[src/rtl/riscv_pkg.sv]
// Shared types and constants for the RV32 fetch front-end.
// Holds the XLEN width, the queue entry layout and the default reset PC.
package riscv_pkg;

   localparam int XLEN = 32;

   localparam logic [XLEN-1:0] DEFAULT_RESET_PC = 32'h0000_0000;

   typedef struct packed {
      logic [XLEN-1:0] pc;
      logic [31:0]     instr;
   } fetch_entry_t;

   // Clears the two low address bits so fetches stay word-aligned.
   function automatic logic [XLEN-1:0] align_pc(input logic [XLEN-1:0] pc);
      return pc & ~XLEN'(3);
   endfunction

endpackage

[src/rtl/fetch_queue.sv]
// Small synchronous FIFO with push, pop, flush and occupancy count.
// Used for both the instruction queue and the in-order PC tag queue.
module fetch_queue #(
   parameter int WIDTH = 64,
   parameter int DEPTH = 4
) (
   input  logic                     clk,
   input  logic                     rst,
   input  logic                     push,
   input  logic [WIDTH-1:0]         push_data,
   input  logic                     pop,
   input  logic                     flush,
   output logic [WIDTH-1:0]         head,
   output logic [$clog2(DEPTH):0]   count,
   output logic                     full,
   output logic                     empty
);

   localparam int PW = $clog2(DEPTH);

   logic [WIDTH-1:0] mem [DEPTH];
   logic [PW-1:0]    wr_ptr;
   logic [PW-1:0]    rd_ptr;
   logic             do_push;
   logic             do_pop;

   // Flush overrides both push and pop; a full queue never takes new data.
   assign do_push = push & ~flush & ~full;
   assign do_pop  = pop & ~flush & ~empty;

   assign full  = (count == (PW+1)'(DEPTH));
   assign empty = (count == '0);
   assign head  = mem[rd_ptr];

   always_ff @(posedge clk or posedge rst) begin
      if (rst) begin
         wr_ptr <= '0;
         rd_ptr <= '0;
         count  <= '0;
      end else if (flush) begin
         wr_ptr <= '0;
         rd_ptr <= '0;
         count  <= '0;
      end else begin
         if (do_push) wr_ptr <= wr_ptr + 1'b1;
         if (do_pop)  rd_ptr <= rd_ptr + 1'b1;
         unique case ({do_push, do_pop})
            2'b10:   count <= count + 1'b1;
            2'b01:   count <= count - 1'b1;
            default: count <= count;
         endcase
      end
   end

   always_ff @(posedge clk) begin
      if (do_push) mem[wr_ptr] <= push_data;
   end

   a_no_overflow: assert property (@(posedge clk) disable iff (rst)
      !(push && full && !flush));

endmodule

[src/rtl/riscv_fetch_unit.sv]
// RV32 instruction fetch front-end: credit-based requests, in-order response queue, redirect flush.
// Optional FETCH_MISALIGN_CHECK_EN halts fetch on a misaligned redirect target until an aligned one.
module riscv_fetch_unit
   import riscv_pkg::*;
#(
   parameter logic [XLEN-1:0] RESET_PC    = DEFAULT_RESET_PC,
   parameter int              QUEUE_DEPTH = 4
) (
   input  logic            clk_i,
   input  logic            rst_i,
   output logic            imem_req_valid_o,
   input  logic            imem_req_ready_i,
   output logic [XLEN-1:0] imem_req_addr_o,
   input  logic            imem_rsp_valid_i,
   input  logic [31:0]     imem_rsp_data_i,
   input  logic            redirect_i,
   input  logic [XLEN-1:0] redirect_pc_i,
   output logic            instr_valid_o,
   input  logic            instr_ready_i,
   output logic [31:0]     instr_o,
   output logic [XLEN-1:0] pc_o,
   output logic            misalign_o
);

   localparam int CW = $clog2(QUEUE_DEPTH) + 1;
   localparam logic [CW:0] DEPTH_C = (CW+1)'(QUEUE_DEPTH);

   logic [XLEN-1:0] fetch_pc;
   logic [XLEN-1:0] target_pc;
   logic [CW-1:0]   outstanding;
   logic [CW-1:0]   outstanding_nxt;
   logic [CW-1:0]   drop_cnt;
   logic [CW-1:0]   instr_count;
   logic [CW-1:0]   tag_count;
   logic [CW:0]     used;
   logic            has_credit;
   logic            halted;
   logic            req_hs;
   logic            rsp_accept;
   logic            rsp_drop;
   logic            instr_pop;
   logic            instr_full;
   logic            instr_empty;
   logic            tag_full;
   logic            tag_empty;
   logic [XLEN-1:0] tag_head;
   fetch_entry_t    push_entry;
   fetch_entry_t    head_entry;

`ifdef FETCH_MISALIGN_CHECK_EN
   logic target_misaligned;

   assign target_pc         = redirect_pc_i;
   assign target_misaligned = |redirect_pc_i[1:0];

   // Sticky until the core redirects to an aligned target.
   always_ff @(posedge clk_i or posedge rst_i) begin
      if (rst_i)           halted <= 1'b0;
      else if (redirect_i) halted <= target_misaligned;
   end
`else
   assign target_pc = align_pc(redirect_pc_i);
   assign halted    = 1'b0;
`endif

   assign misalign_o = halted;

   // Entries already queued plus those still in flight bound what may be requested.
   assign used       = {1'b0, instr_count} + {1'b0, outstanding};
   assign has_credit = (used < DEPTH_C);

   assign imem_req_valid_o = has_credit & ~halted & ~rst_i;
   assign imem_req_addr_o  = fetch_pc;
   assign req_hs           = imem_req_valid_o & imem_req_ready_i;

   // A response in the redirect cycle is stale, as is any counted by drop_cnt.
   assign rsp_drop   = imem_rsp_valid_i & (redirect_i | (drop_cnt != '0));
   assign rsp_accept = imem_rsp_valid_i & ~redirect_i & (drop_cnt == '0);

   assign instr_pop = instr_valid_o & instr_ready_i;

   always_comb begin
      outstanding_nxt = outstanding;
      unique case ({req_hs, imem_rsp_valid_i})
         2'b10:   outstanding_nxt = outstanding + 1'b1;
         2'b01:   outstanding_nxt = outstanding - 1'b1;
         default: outstanding_nxt = outstanding;
      endcase
   end

   always_ff @(posedge clk_i or posedge rst_i) begin
      if (rst_i) begin
         fetch_pc    <= RESET_PC;
         outstanding <= '0;
         drop_cnt    <= '0;
      end else begin
         outstanding <= outstanding_nxt;
         if (redirect_i)  fetch_pc <= target_pc;
         else if (req_hs) fetch_pc <= fetch_pc + XLEN'(4);
         // Everything still in flight after this cycle belongs to the old path.
         if (redirect_i)    drop_cnt <= outstanding_nxt;
         else if (rsp_drop) drop_cnt <= drop_cnt - 1'b1;
      end
   end

   fetch_queue #(
      .WIDTH (XLEN),
      .DEPTH (QUEUE_DEPTH)
   ) u_tag_queue (
      .clk       (clk_i),
      .rst       (rst_i),
      .push      (req_hs & ~redirect_i),
      .push_data (fetch_pc),
      .pop       (rsp_accept),
      .flush     (redirect_i),
      .head      (tag_head),
      .count     (tag_count),
      .full      (tag_full),
      .empty     (tag_empty)
   );

   assign push_entry = {tag_head, imem_rsp_data_i};

   fetch_queue #(
      .WIDTH ($bits(fetch_entry_t)),
      .DEPTH (QUEUE_DEPTH)
   ) u_instr_queue (
      .clk       (clk_i),
      .rst       (rst_i),
      .push      (rsp_accept),
      .push_data (push_entry),
      .pop       (instr_pop),
      .flush     (redirect_i),
      .head      (head_entry),
      .count     (instr_count),
      .full      (instr_full),
      .empty     (instr_empty)
   );

   // Outputs read as zero whenever the queue holds nothing.
   assign instr_valid_o = ~instr_empty;
   assign instr_o       = instr_empty ? 32'h0 : head_entry.instr;
   assign pc_o          = instr_empty ? '0 : head_entry.pc;

   a_rsp_expected: assert property (@(posedge clk_i) disable iff (rst_i)
      !(imem_rsp_valid_i && (outstanding == '0)));
   a_tag_present: assert property (@(posedge clk_i) disable iff (rst_i)
      !(rsp_accept && tag_empty));
   a_tag_room: assert property (@(posedge clk_i) disable iff (rst_i)
      !(req_hs && !redirect_i && tag_full));
   a_tags_bounded: assert property (@(posedge clk_i) disable iff (rst_i)
      tag_count <= outstanding);
   a_instr_room: assert property (@(posedge clk_i) disable iff (rst_i)
      !(rsp_accept && instr_full));

endmodule

[config.mk]
export PLATFORM = ihp-sg13g2
export DESIGN_NAME = riscv_fetch_unit
export DESIGN_NICKNAME = d
export VERILOG_FILES = /design/src/rtl/riscv_pkg.sv /design/src/rtl/fetch_queue.sv /design/src/rtl/riscv_fetch_unit.sv
export SDC_FILE = /design/constraint.sdc
export NUM_CORES = 1
export LEC_CHECK = 0
export BUFFER_PORTS_ARGS = -buffer_cell sg13g2_buf_2
export CAP_MARGIN = 20
export CORE_MARGIN = 20
export CORE_UTILIZATION = 40
export DETAILED_ROUTE_END_ITERATION = 10
export PLACE_DENSITY = 0.62
export SLEW_MARGIN = 0
export SYNTH_ARGS = -nofsm -noshare
export SYNTH_HDL_FRONTEND = slang
export SYNTH_SLANG_ARGS = --single-unit
[constraint.sdc]
create_clock -name clk_i -period 1.2 [get_ports clk_i]
set_input_delay 0.18 -clock clk_i [delete_from_list [all_inputs] [get_ports clk_i]]
set_output_delay 0.18 -clock clk_i [all_outputs]
set_load 0.05 [all_outputs]
[ihp-sg13g2_excerpts/config.mk]
# Excerpt of ihp-sg13g2/config.mk
# The design's config.mk overrides what is set with ?=.
export DONT_USE_CELLS += \
sg13g2_lgcp_1 \
sg13g2_sighold \
sg13g2_slgcp_1 \
sg13g2_dfrbp_2
export IO_PLACER_V ?= Metal2
export IO_PLACER_H ?= Metal3
export MIN_ROUTING_LAYER    ?= Metal2
export MAX_ROUTING_LAYER    ?= Metal5
[ihp-sg13g2_excerpts/tech.lef]
# Excerpt of ihp-sg13g2/lef/sg13g2_tech.lef
LAYER Metal2
  TYPE ROUTING ;
  DIRECTION VERTICAL ;
  PITCH 0.48 ;
  WIDTH 0.20 ;
END Metal2
LAYER Metal3
  TYPE ROUTING ;
  DIRECTION HORIZONTAL ;
  PITCH 0.42 ;
  WIDTH 0.20 ;
END Metal3
LAYER Metal4
  TYPE ROUTING ;
  DIRECTION VERTICAL ;
  PITCH 0.48 ;
  WIDTH 0.20 ;
END Metal4
LAYER Metal5
  TYPE ROUTING ;
  DIRECTION HORIZONTAL ;
  PITCH 0.42 ;
  WIDTH 0.20 ;
END Metal5
# Excerpt of ihp-sg13g2/lef/sg13g2_stdcell.lef
SITE CoreSite
  CLASS CORE ;
  SIZE 0.48 BY 3.78 ;
END CoreSite
[ihp-sg13g2_excerpts/setRC.tcl]
# Excerpt of ihp-sg13g2/setRC.tcl
# Resistance in kohm and capacitance in pF, per um of wire. Final timing uses extracted values instead.
set_layer_rc -layer Metal2 -resistance 2.53519E-03 -capacitance 1.69121E-04
set_layer_rc -layer Metal3 -resistance 1.54329E-03 -capacitance 1.82832E-04
set_layer_rc -layer Metal4 -resistance 6.31424E-04 -capacitance 1.66454E-04
set_layer_rc -layer Metal5 -resistance 6.84051E-04 -capacitance 8.57431E-05
set_wire_rc -signal -resistance 2.07259E-03 -capacitance 1.73072E-04
set_wire_rc -clock -resistance 2.48603E-03 -capacitance 1.44812E-04
[ihp-sg13g2_excerpts/cells.lib]
/* Parts of the Liberty data used for synthesis and timing (excerpt, values as in the source). It
   holds, for a selection of cell families, the type with the most total area after synthesis of run
   1. It also covers part of the worst setup path after layout of run 1. Some of that path's arcs
   have their delay table, with only the index points near the path's slews and loads. Where several
   tables fit an arc's edges, the slowest sets its delay; tables that set no delay on this path are
   left out. Everything else is left out. */
/* ihp-sg13g2/lib/sg13g2_stdcell_typ_1p20V_25C.lib */
library (sg13g2_stdcell_typ_1p20V_25C) {
  delay_model : table_lookup;
  capacitive_load_unit (1,pf);
  leakage_power_unit : "1pW";
  time_unit : "1ns";
  voltage_unit : "1V";
  input_threshold_pct_fall : 50;
  input_threshold_pct_rise : 50;
  nom_temperature : 25;
  nom_voltage : 1.2;
  output_threshold_pct_fall : 50;
  output_threshold_pct_rise : 50;
  slew_lower_threshold_pct_fall : 20;
  slew_lower_threshold_pct_rise : 20;
  slew_upper_threshold_pct_fall : 80;
  slew_upper_threshold_pct_rise : 80;
  operating_conditions (sg13g2_stdcell_typ_1p20V_25C) {
    process : 1;
    temperature : 25;
    voltage : 1.2;
  }
  lu_table_template (TIMING_DELAY_7x7ds1) {
    variable_1 : input_net_transition;
    variable_2 : total_output_net_capacitance;
  }
  cell (sg13g2_and2_1) {
    area : 9.072;
    cell_leakage_power : 137.61;
    pin (X) {
      direction : "output";
      function : "(A*B)";
      max_capacitance : 0.3;
    }
    pin (A) {
      direction : "input";
      capacitance : 0.00254256;
      rise_capacitance : 0.00254437;
      fall_capacitance : 0.00254074;
    }
    pin (B) {
      direction : "input";
      capacitance : 0.00253612;
      rise_capacitance : 0.0025895;
      fall_capacitance : 0.00248274;
    }
  }
  cell (sg13g2_buf_16) {
    area : 45.36;
    pin (X) {
      direction : "output";
      function : "A";
      max_capacitance : 4.8;
      timing () {
        related_pin : "A";
        timing_sense : positive_unate;
        timing_type : combinational;
        cell_rise (TIMING_DELAY_7x7ds1) {
          index_1 ("0.0186, 0.0966");
          index_2 ("0.001, 0.3744");
          values ( \
            "0.0559696, 0.129942", \
            "0.09361, 0.168776" \
          );
        }
      }
    }
    pin (A) {
      direction : "input";
      capacitance : 0.0170499;
      rise_capacitance : 0.0173358;
      fall_capacitance : 0.016764;
    }
  }
  cell (sg13g2_buf_8) {
    area : 23.5872;
    cell_leakage_power : 692.69;
    pin (X) {
      direction : "output";
      function : "A";
      max_capacitance : 2.4;
    }
    pin (A) {
      direction : "input";
      capacitance : 0.00856578;
      rise_capacitance : 0.00870885;
      fall_capacitance : 0.00842272;
    }
  }
  cell (sg13g2_dfrbpq_1) {
    area : 48.9888;
    cell_leakage_power : 510.516;
    pin (Q) {
      direction : "output";
      function : "IQ";
      max_capacitance : 0.3;
    }
    pin (CLK) {
      direction : "input";
      capacitance : 0.00276968;
      rise_capacitance : 0.00296935;
      fall_capacitance : 0.00253673;
    }
    pin (D) {
      direction : "input";
      capacitance : 0.00141962;
      rise_capacitance : 0.00140953;
      fall_capacitance : 0.00142972;
    }
    pin (RESET_B) {
      direction : "input";
      capacitance : 0.00508666;
      rise_capacitance : 0.00509659;
      fall_capacitance : 0.00507838;
    }
    ff (IQ,IQN) {
      clear : "RESET_B'";
      clocked_on : "CLK";
      next_state : "D";
    }
  }
  cell (sg13g2_mux2_1) {
    area : 18.144;
    cell_leakage_power : 246.339;
    pin (X) {
      direction : "output";
      function : "(!S*A0)+(S*A1)";
      max_capacitance : 0.3;
      timing () {
        related_pin : "S";
        timing_sense : negative_unate;
        timing_type : combinational;
        when : "(A0 * !A1)";
        cell_fall (TIMING_DELAY_7x7ds1) {
          index_1 ("0.0186, 0.0966");
          index_2 ("0.001, 0.0234, 0.039");
          values ( \
            "0.138607, 0.204684, 0.240811", \
            "0.171992, 0.237997, 0.274246" \
          );
        }
      }
    }
    pin (A0) {
      direction : "input";
      capacitance : 0.00278055;
      rise_capacitance : 0.00282301;
      fall_capacitance : 0.00273808;
    }
    pin (A1) {
      direction : "input";
      capacitance : 0.00288461;
      rise_capacitance : 0.0029269;
      fall_capacitance : 0.00284232;
    }
    pin (S) {
      direction : "input";
      capacitance : 0.00505031;
      rise_capacitance : 0.00509659;
      fall_capacitance : 0.00500403;
    }
  }
  cell (sg13g2_nor2_2) {
    area : 10.8864;
    pin (Y) {
      direction : "output";
      function : "!(A+B)";
      max_capacitance : 0.3;
      timing () {
        related_pin : "B";
        timing_sense : negative_unate;
        timing_type : combinational;
        cell_rise (TIMING_DELAY_7x7ds1) {
          index_1 ("0.0186, 0.0966, 0.174");
          index_2 ("0.001, 0.0234");
          values ( \
            "0.0310609, 0.0993172", \
            "0.0515849, 0.133242", \
            "0.062146, 0.161613" \
          );
        }
      }
    }
    pin (A) {
      direction : "input";
      capacitance : 0.00580332;
      rise_capacitance : 0.0057576;
      fall_capacitance : 0.00584904;
    }
    pin (B) {
      direction : "input";
      capacitance : 0.00560432;
      rise_capacitance : 0.00575112;
      fall_capacitance : 0.00545751;
    }
  }
  cell (sg13g2_o21ai_1) {
    area : 9.072;
    cell_leakage_power : 126.64;
    pin (Y) {
      direction : "output";
      function : "!((A1+A2)*B1)";
      max_capacitance : 0.3;
      timing () {
        related_pin : "B1";
        timing_sense : negative_unate;
        timing_type : combinational;
        when : "(!A1 * A2)";
        cell_fall (TIMING_DELAY_7x7ds1) {
          index_1 ("0.0186, 0.0966, 0.174");
          index_2 ("0.001, 0.0234");
          values ( \
            "0.0305325, 0.125421", \
            "0.0513187, 0.164905", \
            "0.0623565, 0.198658" \
          );
        }
      }
    }
    pin (A1) {
      direction : "input";
      capacitance : 0.00337155;
      rise_capacitance : 0.00346418;
      fall_capacitance : 0.00327892;
    }
    pin (A2) {
      direction : "input";
      capacitance : 0.0033406;
      rise_capacitance : 0.00352754;
      fall_capacitance : 0.00315366;
    }
    pin (B1) {
      direction : "input";
      capacitance : 0.00320963;
      rise_capacitance : 0.00329962;
      fall_capacitance : 0.00311964;
    }
  }
}
## The excerpt's cells in the synthesized netlist of run 1

Cells by type:

| library cell | count | area (µm²) |
|---|---|---|
| dfrbpq_1 | 418 | 20477.3 |
| mux2_1 | 372 | 6749.6 |
| buf_8 | 33 | 778.4 |
| and2_1 | 68 | 616.9 |
| o21ai_1 | 36 | 326.6 |
| buf_16 | 6 | 272.2 |
| nor2_2 | 2 | 21.8 |
| other types (30) | 459 | 7045.2 |
| all cells | 1394 | 36287.8 |

## Worst setup path after layout of run 1, arc by arc

With extracted wires. A load is pins plus wire; the timer also models wire resistance, so a delay can differ from the table's value at that load.

- Path kind: flip-flop to flip-flop
- Launch clock arrival: 0.2817 ns

Arc by arc:

| library cell | arc | edge in and out | wire delay to the input (ns) | input transition (ns) | output load (pF) | cell delay (ns) |
|---|---|---|---|---|---|---|
| dfrbpq_1 | CLK->Q | rise->fall | 0.0000 | 0.0237 | 0.0067 | 0.1707 |
| or3_1 | A->X | fall->fall | 0.0000 | 0.0298 | 0.0117 | 0.1726 |
| nor2_2 | B->Y | fall->rise | 0.0001 | 0.0593 | 0.0175 | 0.0971 |
| o21ai_1 | B1->Y | rise->fall | 0.0005 | 0.0922 | 0.0130 | 0.1105 |
| buf_4 | A->X | fall->fall | 0.0003 | 0.0947 | 0.0220 | 0.1136 |
| buf_1 | A->X | fall->fall | 0.0002 | 0.0329 | 0.0064 | 0.0719 |
| nor3_2 | C->Y | fall->rise | 0.0001 | 0.0293 | 0.0148 | 0.1123 |
| buf_2 | A->X | rise->rise | 0.0001 | 0.1272 | 0.0219 | 0.1357 |
| buf_16 | A->X | rise->rise | 0.0004 | 0.0573 | 0.1053 | 0.0943 |
| buf_16 | A->X | rise->rise | 0.0026 | 0.0402 | 0.0550 | 0.0768 |
| mux2_1 | S->X | rise->fall | 0.0014 | 0.0278 | 0.0045 | 0.1529 |

- Arrival time: 1.5959 ns
- Data required time: 1.3609 ns
- Slack: -0.2350 ns

==> impl_metrics.csv, run 1 <==
group,metric,value,unit
status,outcome,"finished, violations left",
status,violations_in_the_final_reports,"setup timing",
clock_tree,clkSlewWorstSetupHoldPaths,20,ps
floorplanning,io-pin-count,169,
worst_setup_path,critical_path_class,"reg2reg",
clock_tree,htree_levels,3,
floorplanning,initial_core_utilization,40.89,%
synthesis,synth_area_leaders,"dfrbpq_1, mux2_1, mux4_1, buf_8, and2_1",
sta,drv_fanout,0,
sta,final_max_slew_viol_count,0,
flow_run,cap_viol_max_count,0,
floorplanning,floorplan.rows,78,
clock_tree,cts_buffers,62,
floorplanning,die_h,341.2,um
grt,grt_antenna_before_repair,0,
worst_setup_path,cp-end-kind,"register",
grt,grt_first_pass_wirelength,97.15,mm
sta,max_freq,696.9,MHz
sta,worst_slew_slack_as_a_fraction_of_its_limit,90.81,%
sta,finalHoldViolCount,0,
power_and_ir_drop,vdd.ir_drop.worst,13140,uV
route,drt.antenna.violating_nets,0,
floorplanning,inserted_tap_cell_count,0,
worst_setup_path,crit_required,1360,ps
worst_setup_path,timing.critical_path.depth,10,
finish,final_design_area_no_fill,48570,um2
synthesis,synth.ff_latch_count,418,
worst_setup_path,max_stage_delay,170,ps
worst_setup_path,cp-start-kind,"register",
sta,rsz0062_at_grt,"yes",
synthesis,post_synth_instance_area,36290,um2
synthesis,ys_types,37,
synthesis,synth_sequential_area_ratio,56.43,%
sta,setup_violations,461,
synthesis,syn_area_per_cell,26.03,um2
power_and_ir_drop,p_leak,2986,nW
route,routed-via-count,12140,
worst_setup_path,data_arrival_time_of_the_worst_path,1600,ps
finish,post_layout_net_count,2204,
finish,area.sequential,20510,um2
sta,layout_setup_ws,-235.0,ps
worst_setup_path,number_of_cell_instances_on_the_worst_register_to_register_path,10,
route,route.detailed.wl_per_inst,29.90,um
worst_setup_path,path_cells,"or3_1 -> nor2_2 -> o21ai_1 -> buf_4 -> buf_1 -> nor3_2 -> buf_2 -> buf_16 -> buf_16 -> mux2_1",
grt,grt_start_max_net_pins,9,
grt,grt_pass1_vias,13470,
grt,grtUsageTotal,7.028,%
synthesis,yosys.area.top_type,"dfrbpq_1",
worst_setup_path,worstPathMaxFanout,8,
floorplanning,dieWidth,341.2,um
clock_tree,root_buffer,"buf_16",
finish,synthToLayoutAreaGrowth,33.85,%
placement,finalWeightedCongestion,0.5228,
synthesis,postSynthCellCount,1394,
clock_tree,longest_clk_path_bufs,3,
sta,clock_skew,8.010,ps
grt,grt-ovfl-total,0,
sta,final_min_period_over_clock_period,119.6,%
route,drt-pass1-iter-count,4,
clock_tree,tritoncts,"built",
synthesis,netlist.area_leader.share,56.43,%
synthesis,synth_warnings,1,
worst_setup_path,worst-path-buf-inv,5,
power_and_ir_drop,pwr_density_cell,856.9,nW/um2
worst_hold_path,min_path_type,"in2reg",
clock_tree,holdBufCountCts,0,
worst_setup_path,slowest_cell_on_crit_path,"dfrbpq_1",
clock_tree,tritoncts_num_sinks,418,
synthesis,synth_top_flop_cell,"dfrbpq_1",
floorplanning,die_area,116400,um2
sta,holdWs,62.94,ps
worst_hold_path,min_path_cells,3,
route,route.final.wire_length,63.86,mm
sta,worst_slew_pin_slew,230.5,ps
finish,fillerInstances,4362,
worst_setup_path,worst_path_most_repeated_cell,"buf_16",
route,drtIter0Drc,408,
sta,fin_crit,1435,ps
clock_tree,clock_latency,290,ps
finish,share_of_layout_cells_above_drive_strength_1,21.77,%
route,route.detailed.vias_per_inst,5.685,
placement,detailed_place_hpwl,47.57,mm
worst_setup_path,cp_top_delay_family,"buffers and inverters",
finish,multi_input_comb_area,13730,um2
placement,portBuffers,161,
sta,setup_total_negative_slack,-79210,ps
route,drcViolationCount,0,
floorplanning,design.core.area,88740,um2
placement,detailed_place.area,41990,um2
finish,n_diodes,0,
[cell usage after synthesis, types with 15 or more instances]
| cell | instances |
|---|---|
| and2_1 | 68 |
| dfrbpq_1 | 418 |
| nand2_1 | 38 |
| buf_2 | 28 |
| xnor2_1 | 17 |
| inv_1 | 17 |
| nand3_1 | 25 |
| o21ai_1 | 36 |
| nor2_1 | 20 |
| mux4_1 | 92 |
| buf_4 | 17 |
| nand4_1 | 15 |
| mux2_1 | 372 |
| buf_1 | 74 |
| buf_8 | 33 |
[where the power goes]
group	internal (mW)	switching, mW
logic	4.09	2.94
clock network	7.99	4.08
registers	21.8	0.713
total	33.9	7.73
[final cells by class]
type / count / share of cell area (%)
Timing Repair Buffer: 463 / 17.58
Multi-Input combinational cell: 799 / 28.27
Clock buffer: 66 / 6.164
Tie cell: 373 / 5.573
Inverter: 17 / 0.1942
Sequential cell: 418 / 42.22
[metrics by stage]
step | utilization (%) | setup slack, ps | std cells | power (mW)
2_1_floorplan | - | -122.4 | 1765 | 27.06
3_3_place_gp | 47.31 | -277.2 | 2012 | 28.66
3_5_place_dp | 47.32 | -377.3 | 2013 | 28.83
4_1_cts | 53.77 | -273.7 | 2111 | 41.65
6_report | 54.74 | -235.0 | 2136 | 41.62
5_1_grt | 54.74 | -350.1 | 2136 | 42.97
[final timing paths]
path	slack, ps	from	endpoint
worst max-delay path	-240	drop_cnt[2]	u_instr_queue.mem[2][50]
worst min-delay path	60	redirect_pc_i[17]	imem_req_addr_o[17]
worst max register to register	-240	drop_cnt[2]	u_instr_queue.mem[2][50]
worst min register to register	310	u_tag_queue.mem[3][16]	u_tag_queue.mem[3][16]
max in group asynchronous	590	rst_i	u_instr_queue.rd_ptr[1]
min in group asynchronous	300	rst_i	u_instr_queue.count[1]
[sequential cells by signal (all words and copies together), names as in the netlist, 3 cells and up]
name and count:
u_instr_queue.count 3, outstanding 3, u_tag_queue.count 3, imem_req_addr_o 30, u_instr_queue.mem 248, u_tag_queue.mem 120, drop_cnt 3
[kinds of logic after synthesis]
kind of cell           count (synthesis)  synth area share (%)
AND/OR/NAND/NOR                      247                 6.525
AO/OA/AOI/OAI                         59                 1.575
flip-flops                           418                 56.43
multiplexers                         464                 28.26
other                                  2               0.04000
XOR/XNOR                              29                 1.160
buffers and inverters                175                 6.010
[layout by cell type (no fill, tap or decap), types with 12 or more instances in the layout]
cell type / count
xor2_1: 12
nor2b_1: 12
mux2_1: 372
buf_16: 141
nor2_1: 17
nand2_1: 38
tiehi: 368
dfrbpq_2: 17
inv_1: 16
dfrbpq_1: 401
mux4_1: 92
buf_2: 125
a21oi_1: 12
nand4_1: 15
xnor2_1: 17
buf_4: 34
o21ai_1: 36
and2_1: 57
buf_8: 113
nand3_1: 25
buf_1: 116
[repair_timing]
item / in CTS / in global routing
pin swaps: 17 / 33
endpoints found under the setup margin: 461 / 476
resized for setup: 237 / 81
setup buffers: 34 / 32
[tightest hold or removal path, cell delays in order]
cell     delay (ps)
buf_2            60
nand2_1          40
o21ai_1          40
[per-layer routing]
layer | wire [um] | vias up | track usage [%]
Metal5 | 0 | - | 0
Metal1 | - | 6567 | -
Metal4 | 584 | 0 | 0.01451
Metal2 | 33020 | 5480 | 16.10
Metal3 | 30250 | 96 | 12.33
(Power assumes the default switching activity.)
==> run 2, diff against run 1 <==
--- a/config.mk
+++ b/config.mk
@@ -8,9 +8,10 @@
 export BUFFER_PORTS_ARGS = -buffer_cell sg13g2_buf_2
 export CAP_MARGIN = 20
 export CORE_MARGIN = 20
-export CORE_UTILIZATION = 40
+export CORE_UTILIZATION = 50
 export DETAILED_ROUTE_END_ITERATION = 10
-export PLACE_DENSITY = 0.62
+export PLACE_DENSITY = 0.75
+export SKIP_CTS_REPAIR_TIMING = 1
 export SLEW_MARGIN = 0
 export SYNTH_ARGS = -nofsm -noshare
 export SYNTH_HDL_FRONTEND = slang
==> run 2 against run 1 <==
Against the previous run: the run still ends with setup timing unresolved; utilization grew 12 points; critical path depth shrank 4; clock skew is essentially flat; setup slack gained 17 ps; sequential power is essentially flat.
==> impl_metrics.csv, run 2 (synthesis results as in run 1) <==
group,metric,value,unit
grt,grt-ovfl-total,0,
status,outcome,"finished, violations left",
sta,final_min_period_over_clock_period,118.2,%
floorplanning,dieWidth,309.4,um
flow_run,cap_viol_max_count,0,
floorplanning,io-pin-count,169,
placement,dp_worst_setup_slack,-315.2,ps
sta,worst_slew_slack_as_a_fraction_of_its_limit,88.36,%
route,drt-pass1-iter-count,4,
sta,holdWs,31.98,ps
worst_setup_path,cp-start-kind,"register",
clock_tree,cts_buffers,62,
clock_tree,root_buffer,"buf_8",
grt,grtUsageTotal,8.112,%
finish,share_of_layout_cells_above_drive_strength_1,20.13,%
sta,worst_slew_pin_slew,291.8,ps
clock_tree,clock_latency,340,ps
finish,post_layout_net_count,2189,
floorplanning,die_area,95730,um2
floorplanning,floorplan.rows,70,
sta,max_freq,705.1,MHz
worst_setup_path,path_cells,"buf_8 -> buf_8 -> buf_16 -> mux4_1 -> and2_1 -> buf_4",
finish,synthToLayoutAreaGrowth,30.24,%
route,drt.antenna.violating_nets,0,
worst_setup_path,cp-end-kind,"output pin",
worst_setup_path,max_stage_delay,220,ps
worst_setup_path,worst_path_most_repeated_cell,"buf_8",
finish,area.sequential,20510,um2
finish,largest_register_ff_count,248,
floorplanning,initial_core_utilization,51.02,%
route,route.final.wire_length,62.03,mm
worst_setup_path,crit_required,1020,ps
finish,fillerInstances,2968,
grt,grt_pass1_vias,13350,
finish,multi_input_comb_area,13690,um2
finish,utilization,66.45,%
worst_setup_path,slowest_cell_on_crit_path,"mux4_1",
placement,portBuffers,161,
route,drcViolationCount,0,
finish,most-common-layout-cells,"dfrbpq_1, mux2_1, tiehi",
route,route.detailed.vias_per_inst,5.693,
finish,layout_commonest_cell,"dfrbpq_1",
clock_tree,clkSlewWorstSetupHoldPaths,30,ps
finish,n_diodes,0,
grt,grt_antenna_before_repair,0,
clock_tree,htree_levels,3,
sta,layout_setup_ws,-218.3,ps
clock_tree,longest_clk_path_bufs,3,
grt,grt_start_max_net_pins,9,
power_and_ir_drop,vdd.ir_drop.worst,20600,uV
route,drtIter0Drc,469,
worst_hold_path,min_path_type,"in2reg",
placement,detailed_place_hpwl,46.23,mm
sta,rsz0062_at_grt,"yes",
worst_setup_path,critical_path_class,"reg2out",
floorplanning,inserted_tap_cell_count,0,
power_and_ir_drop,pwr_density_cell,860.3,nW/um2
grt,grt_first_pass_wirelength,93.01,mm
sta,finalHoldViolCount,0,
floorplanning,die_h,309.4,um
clock_tree,tritoncts,"built",
worst_setup_path,data_arrival_time_of_the_worst_path,1240,ps
sta,setup_violations,462,
sta,final_max_slew_viol_count,0,
clock_tree,tritoncts_num_sinks,418,
sta,drv_fanout,0,
worst_setup_path,worst-path-buf-inv,4,
status,violations_in_the_final_reports,"setup timing",
sta,fin_crit,1418,ps
finish,largest_register,"u_instr_queue.mem",
floorplanning,design.core.area,71120,um2
route,routed-via-count,12080,
power_and_ir_drop,p_leak,1949,nW
worst_setup_path,worstPathMaxFanout,8,
placement,finalWeightedCongestion,0.5256,
worst_setup_path,cp_top_delay_family,"buffers and inverters",
sta,clock_skew,8.485,ps
route,route.detailed.wl_per_inst,29.25,um
## run 2: cell count changes in the layout (fill, tap and decap cells not counted), moves of 5 or more
cell           previous run  this run
dlygate4sd3_1             0        16
buf_16                  141       111
buf_4                    34        49
buf_1                   116       121
buf_8                   113        97
buf_2                   125       120
## run 2: worst reg2reg max path, stage delays in order, from the launching register on
cell and delay [ps]:
dfrbpq_2 190, buf_2 90, a22oi_1 100, or2_1 130, nand3_1 90, buf_4 100, nor4_2 130, buf_8 160
buf_16 100, mux2_1 160
## run 2: worst paths after layout
kind                                               start                       end  slack [ps]  cells past startpoint
worst max register to register    u_instr_queue.count[1]     u_tag_queue.mem[0][2]        -170                      9
worst max-delay path             u_instr_queue.rd_ptr[0]                  pc_o[11]        -220                      6
max in group asynchronous                          rst_i        imem_req_addr_o[3]         660                      5
worst min register to register  u_instr_queue.mem[0][24]  u_instr_queue.mem[0][24]         310                      1
worst min-delay path                   redirect_pc_i[16]       imem_req_addr_o[16]          30                      3
min in group asynchronous                          rst_i     u_tag_queue.wr_ptr[0]         220                      4
## run 2: final cells by class
type / instances / share of cell area [%]
multi-input combinational: 799 / 28.96
clock buffer: 66 / 5.920
inverter: 17 / 0.1996
sequential: 418 / 43.40
timing repair buffer: 448 / 15.79
tie: 373 / 5.728
## run 2: power by group
part	internal [mW]	switching, mW
Sequential	21.8	0.735
Clock	7.40	3.99
Combinational	3.91	2.82
Total	33.1	7.54
## run 2: metrics by stage
stage               cells  setup TNS (ps)  power [mW]  instance area (um2)
global route         2121          -89430       41.82                47260
finish               2121          -49670       40.66                47260
CTS                  2064          -64730       40.04                44410
global placement     1997          -44520       28.50                41610
floorplan            1765          -32080       27.06                39770
detailed placement   1998          -58470       28.69                41620
## run 2: layer usage
layer | routed length, um | share of wire [%] | up-vias | GRT usage, %
Metal1 | - | - | 6521 | -
Metal5 | 2 | 0.0032 | - | 0
Metal3 | 28250 | 46 | 156 | 13.94
Metal2 | 33240 | 54 | 5396 | 18.92
Metal4 | 543 | 0.88 | 2 | 0.04025
==> run 3, diff against run 2 <==
--- a/config.mk
+++ b/config.mk
@@ -8,9 +8,9 @@
 export BUFFER_PORTS_ARGS = -buffer_cell sg13g2_buf_2
 export CAP_MARGIN = 20
 export CORE_MARGIN = 20
-export CORE_UTILIZATION = 50
+export CORE_UTILIZATION = 40
 export DETAILED_ROUTE_END_ITERATION = 10
-export PLACE_DENSITY = 0.75
+export PLACE_DENSITY = 0.62
 export SKIP_CTS_REPAIR_TIMING = 1
 export SLEW_MARGIN = 0
 export SYNTH_ARGS = -nofsm -noshare
==> run 3 against run 2 <==
Against the previous run: the flow still finishes with violations (setup timing); flip-flop and latch count unchanged; worst hold slack better by 30 ps; sequential power about the same; highest routed layer unchanged.
==> impl_metrics.csv, run 3 (synthesis results as in run 1) <==
group,metric,value,unit
status,outcome,"finished, violations left",
status,violations_in_the_final_reports,"setup timing",
worst_hold_path,min_path_type,"in2reg",
placement,dp_worst_setup_slack,-377.3,ps
grt,grtUsageTotal,6.864,%
placement,detailed_place.area,41990,um2
floorplanning,floorplan.rows,78,
floorplanning,die_h,341.2,um
route,drt.antenna.violating_nets,0,
floorplanning,design.core.area,88740,um2
sta,final_max_slew_viol_count,0,
sta,clock_skew,5.429,ps
finish,largest_register,"u_instr_queue.mem",
clock_tree,htree_levels,3,
worst_setup_path,data_arrival_time_of_the_worst_path,1580,ps
clock_tree,cts_buffers,62,
route,drcViolationCount,0,
finish,largest_register_ff_count,248,
sta,rsz0062_at_grt,"yes",
sta,setup_total_negative_slack,-75420,ps
finish,final_design_area_no_fill,47570,um2
power_and_ir_drop,totalPowerFinal,41.22,mW
worst_setup_path,worst-path-buf-inv,3,
route,drt-pass1-iter-count,5,
route,drtIter0Drc,420,
route,route.detailed.wl_per_inst,29.84,um
finish,synthToLayoutAreaGrowth,31.08,%
placement,finalWeightedCongestion,0.5228,
floorplanning,inserted_tap_cell_count,0,
clock_tree,root_buffer,"buf_16",
grt,grt-ovfl-total,0,
sta,final_min_period_over_clock_period,117.8,%
grt,grt_start_max_net_pins,9,
route,route.detailed.vias_per_inst,5.724,
flow_run,cap_viol_max_count,0,
worst_setup_path,critical_path_class,"reg2reg",
floorplanning,io-pin-count,169,
clock_tree,clkSlewWorstSetupHoldPaths,20,ps
sta,fin_crit,1414,ps
grt,grt_pass1_vias,13260,
power_and_ir_drop,pwr_density_cell,866.7,nW/um2
route,routed-via-count,12110,
grt,grt_antenna_before_repair,0,
worst_setup_path,slowest_cell_on_crit_path,"or3_2",
sta,max_freq,707.4,MHz
sta,finalHoldViolCount,0,
floorplanning,dieWidth,341.2,um
worst_setup_path,crit_required,1360,ps
power_and_ir_drop,vdd.ir_drop.worst,13030,uV
worst_setup_path,max_stage_delay,250,ps
worst_setup_path,worstPathMaxFanout,6,
worst_setup_path,cp-start-kind,"register",
sta,worst_slew_pin_slew,282.4,ps
grt,grt_first_pass_wirelength,94.90,mm
worst_setup_path,path_cells,"or3_1 -> nor2_2 -> o21ai_1 -> buf_4 -> or3_2 -> buf_8 -> buf_1 -> mux2_1",
worst_setup_path,cp-end-kind,"register",
clock_tree,tritoncts,"built",
route,route.final.wire_length,63.15,mm
placement,portBuffers,161,
clock_tree,longest_clk_path_bufs,3,
placement,detailed_place_hpwl,47.57,mm
finish,n_diodes,0,
sta,setup_violations,456,
finish,layout_commonest_cell,"dfrbpq_1",
clock_tree,tritoncts_num_sinks,418,
floorplanning,initial_core_utilization,40.89,%
finish,most-common-layout-cells,"dfrbpq_1, mux2_1, tiehi",
sta,holdWs,61.63,ps
finish,share_of_layout_cells_above_drive_strength_1,20.56,%
clock_tree,clock_latency,290,ps
finish,post_layout_net_count,2184,
power_and_ir_drop,p_leak,3011,nW
sta,layout_setup_ws,-213.7,ps
floorplanning,die_area,116400,um2
worst_setup_path,cp_top_delay_family,"simple AND/OR/NAND/NOR gates",
sta,worst_slew_slack_as_a_fraction_of_its_limit,88.74,%
sta,drv_fanout,0,
[run 3: report_power, final]
part	switching, mW	internal, mW
clock network	4.05	7.98
logic	2.86	3.80
registers	0.710	21.8
[run 3: layout make-up]
cell class / count / area (um2)
Tie cell: 373 / 2707
Sequential cell: 418 / 20510
Clock buffer: 66 / 2994
Multi-Input combinational cell: 799 / 13710
Inverter: 17 / 94.35
Fill cell: 4454 / 41170
Timing Repair Buffer: 443 / 7552
[run 3: final timing paths]
| kind | from | end | slack [ps] | cells after the start |
|---|---|---|---|---|
| hold / removal | redirect_pc_i[17] | imem_req_addr_o[17] | 60 | 3 |
| setup / recovery | drop_cnt[2] | u_instr_queue.mem[3][53] | -210 | 8 |
| max in group asynchronous | rst_i | u_instr_queue.wr_ptr[1] | 600 | 4 |
| hold reg to reg | u_tag_queue.mem[3][16] | u_tag_queue.mem[3][16] | 310 | 1 |
| min in group asynchronous | rst_i | u_instr_queue.count[1] | 300 | 3 |
| setup reg to reg | drop_cnt[2] | u_instr_queue.mem[3][53] | -210 | 8 |
[run 3: layer usage]
layer	vias to the layer above	wire (um)	share of wire, %	GRT usage [%]
Metal1	6532	-	-	-
Metal3	133	30040	48	12.25
Metal4	2	565	0.89	0.01451
Metal5	-	1	0.0016	0
Metal2	5444	32540	52	15.47
[run 3: worst reg2reg max path: stages (launching register included)]
cell and delay, ps:
dfrbpq_1 180, or3_1 170, nor2_2 100, o21ai_1 110, buf_4 120, or3_2 250
buf_8 130, buf_1 90, mux2_1 140
[run 3: metrics by stage]
step,util [%],instances
finish,53.60,2116
floorplan,-,1765
global route,53.60,2116
global placement,47.31,2012
detailed placement,47.32,2013
CTS,50.69,2079
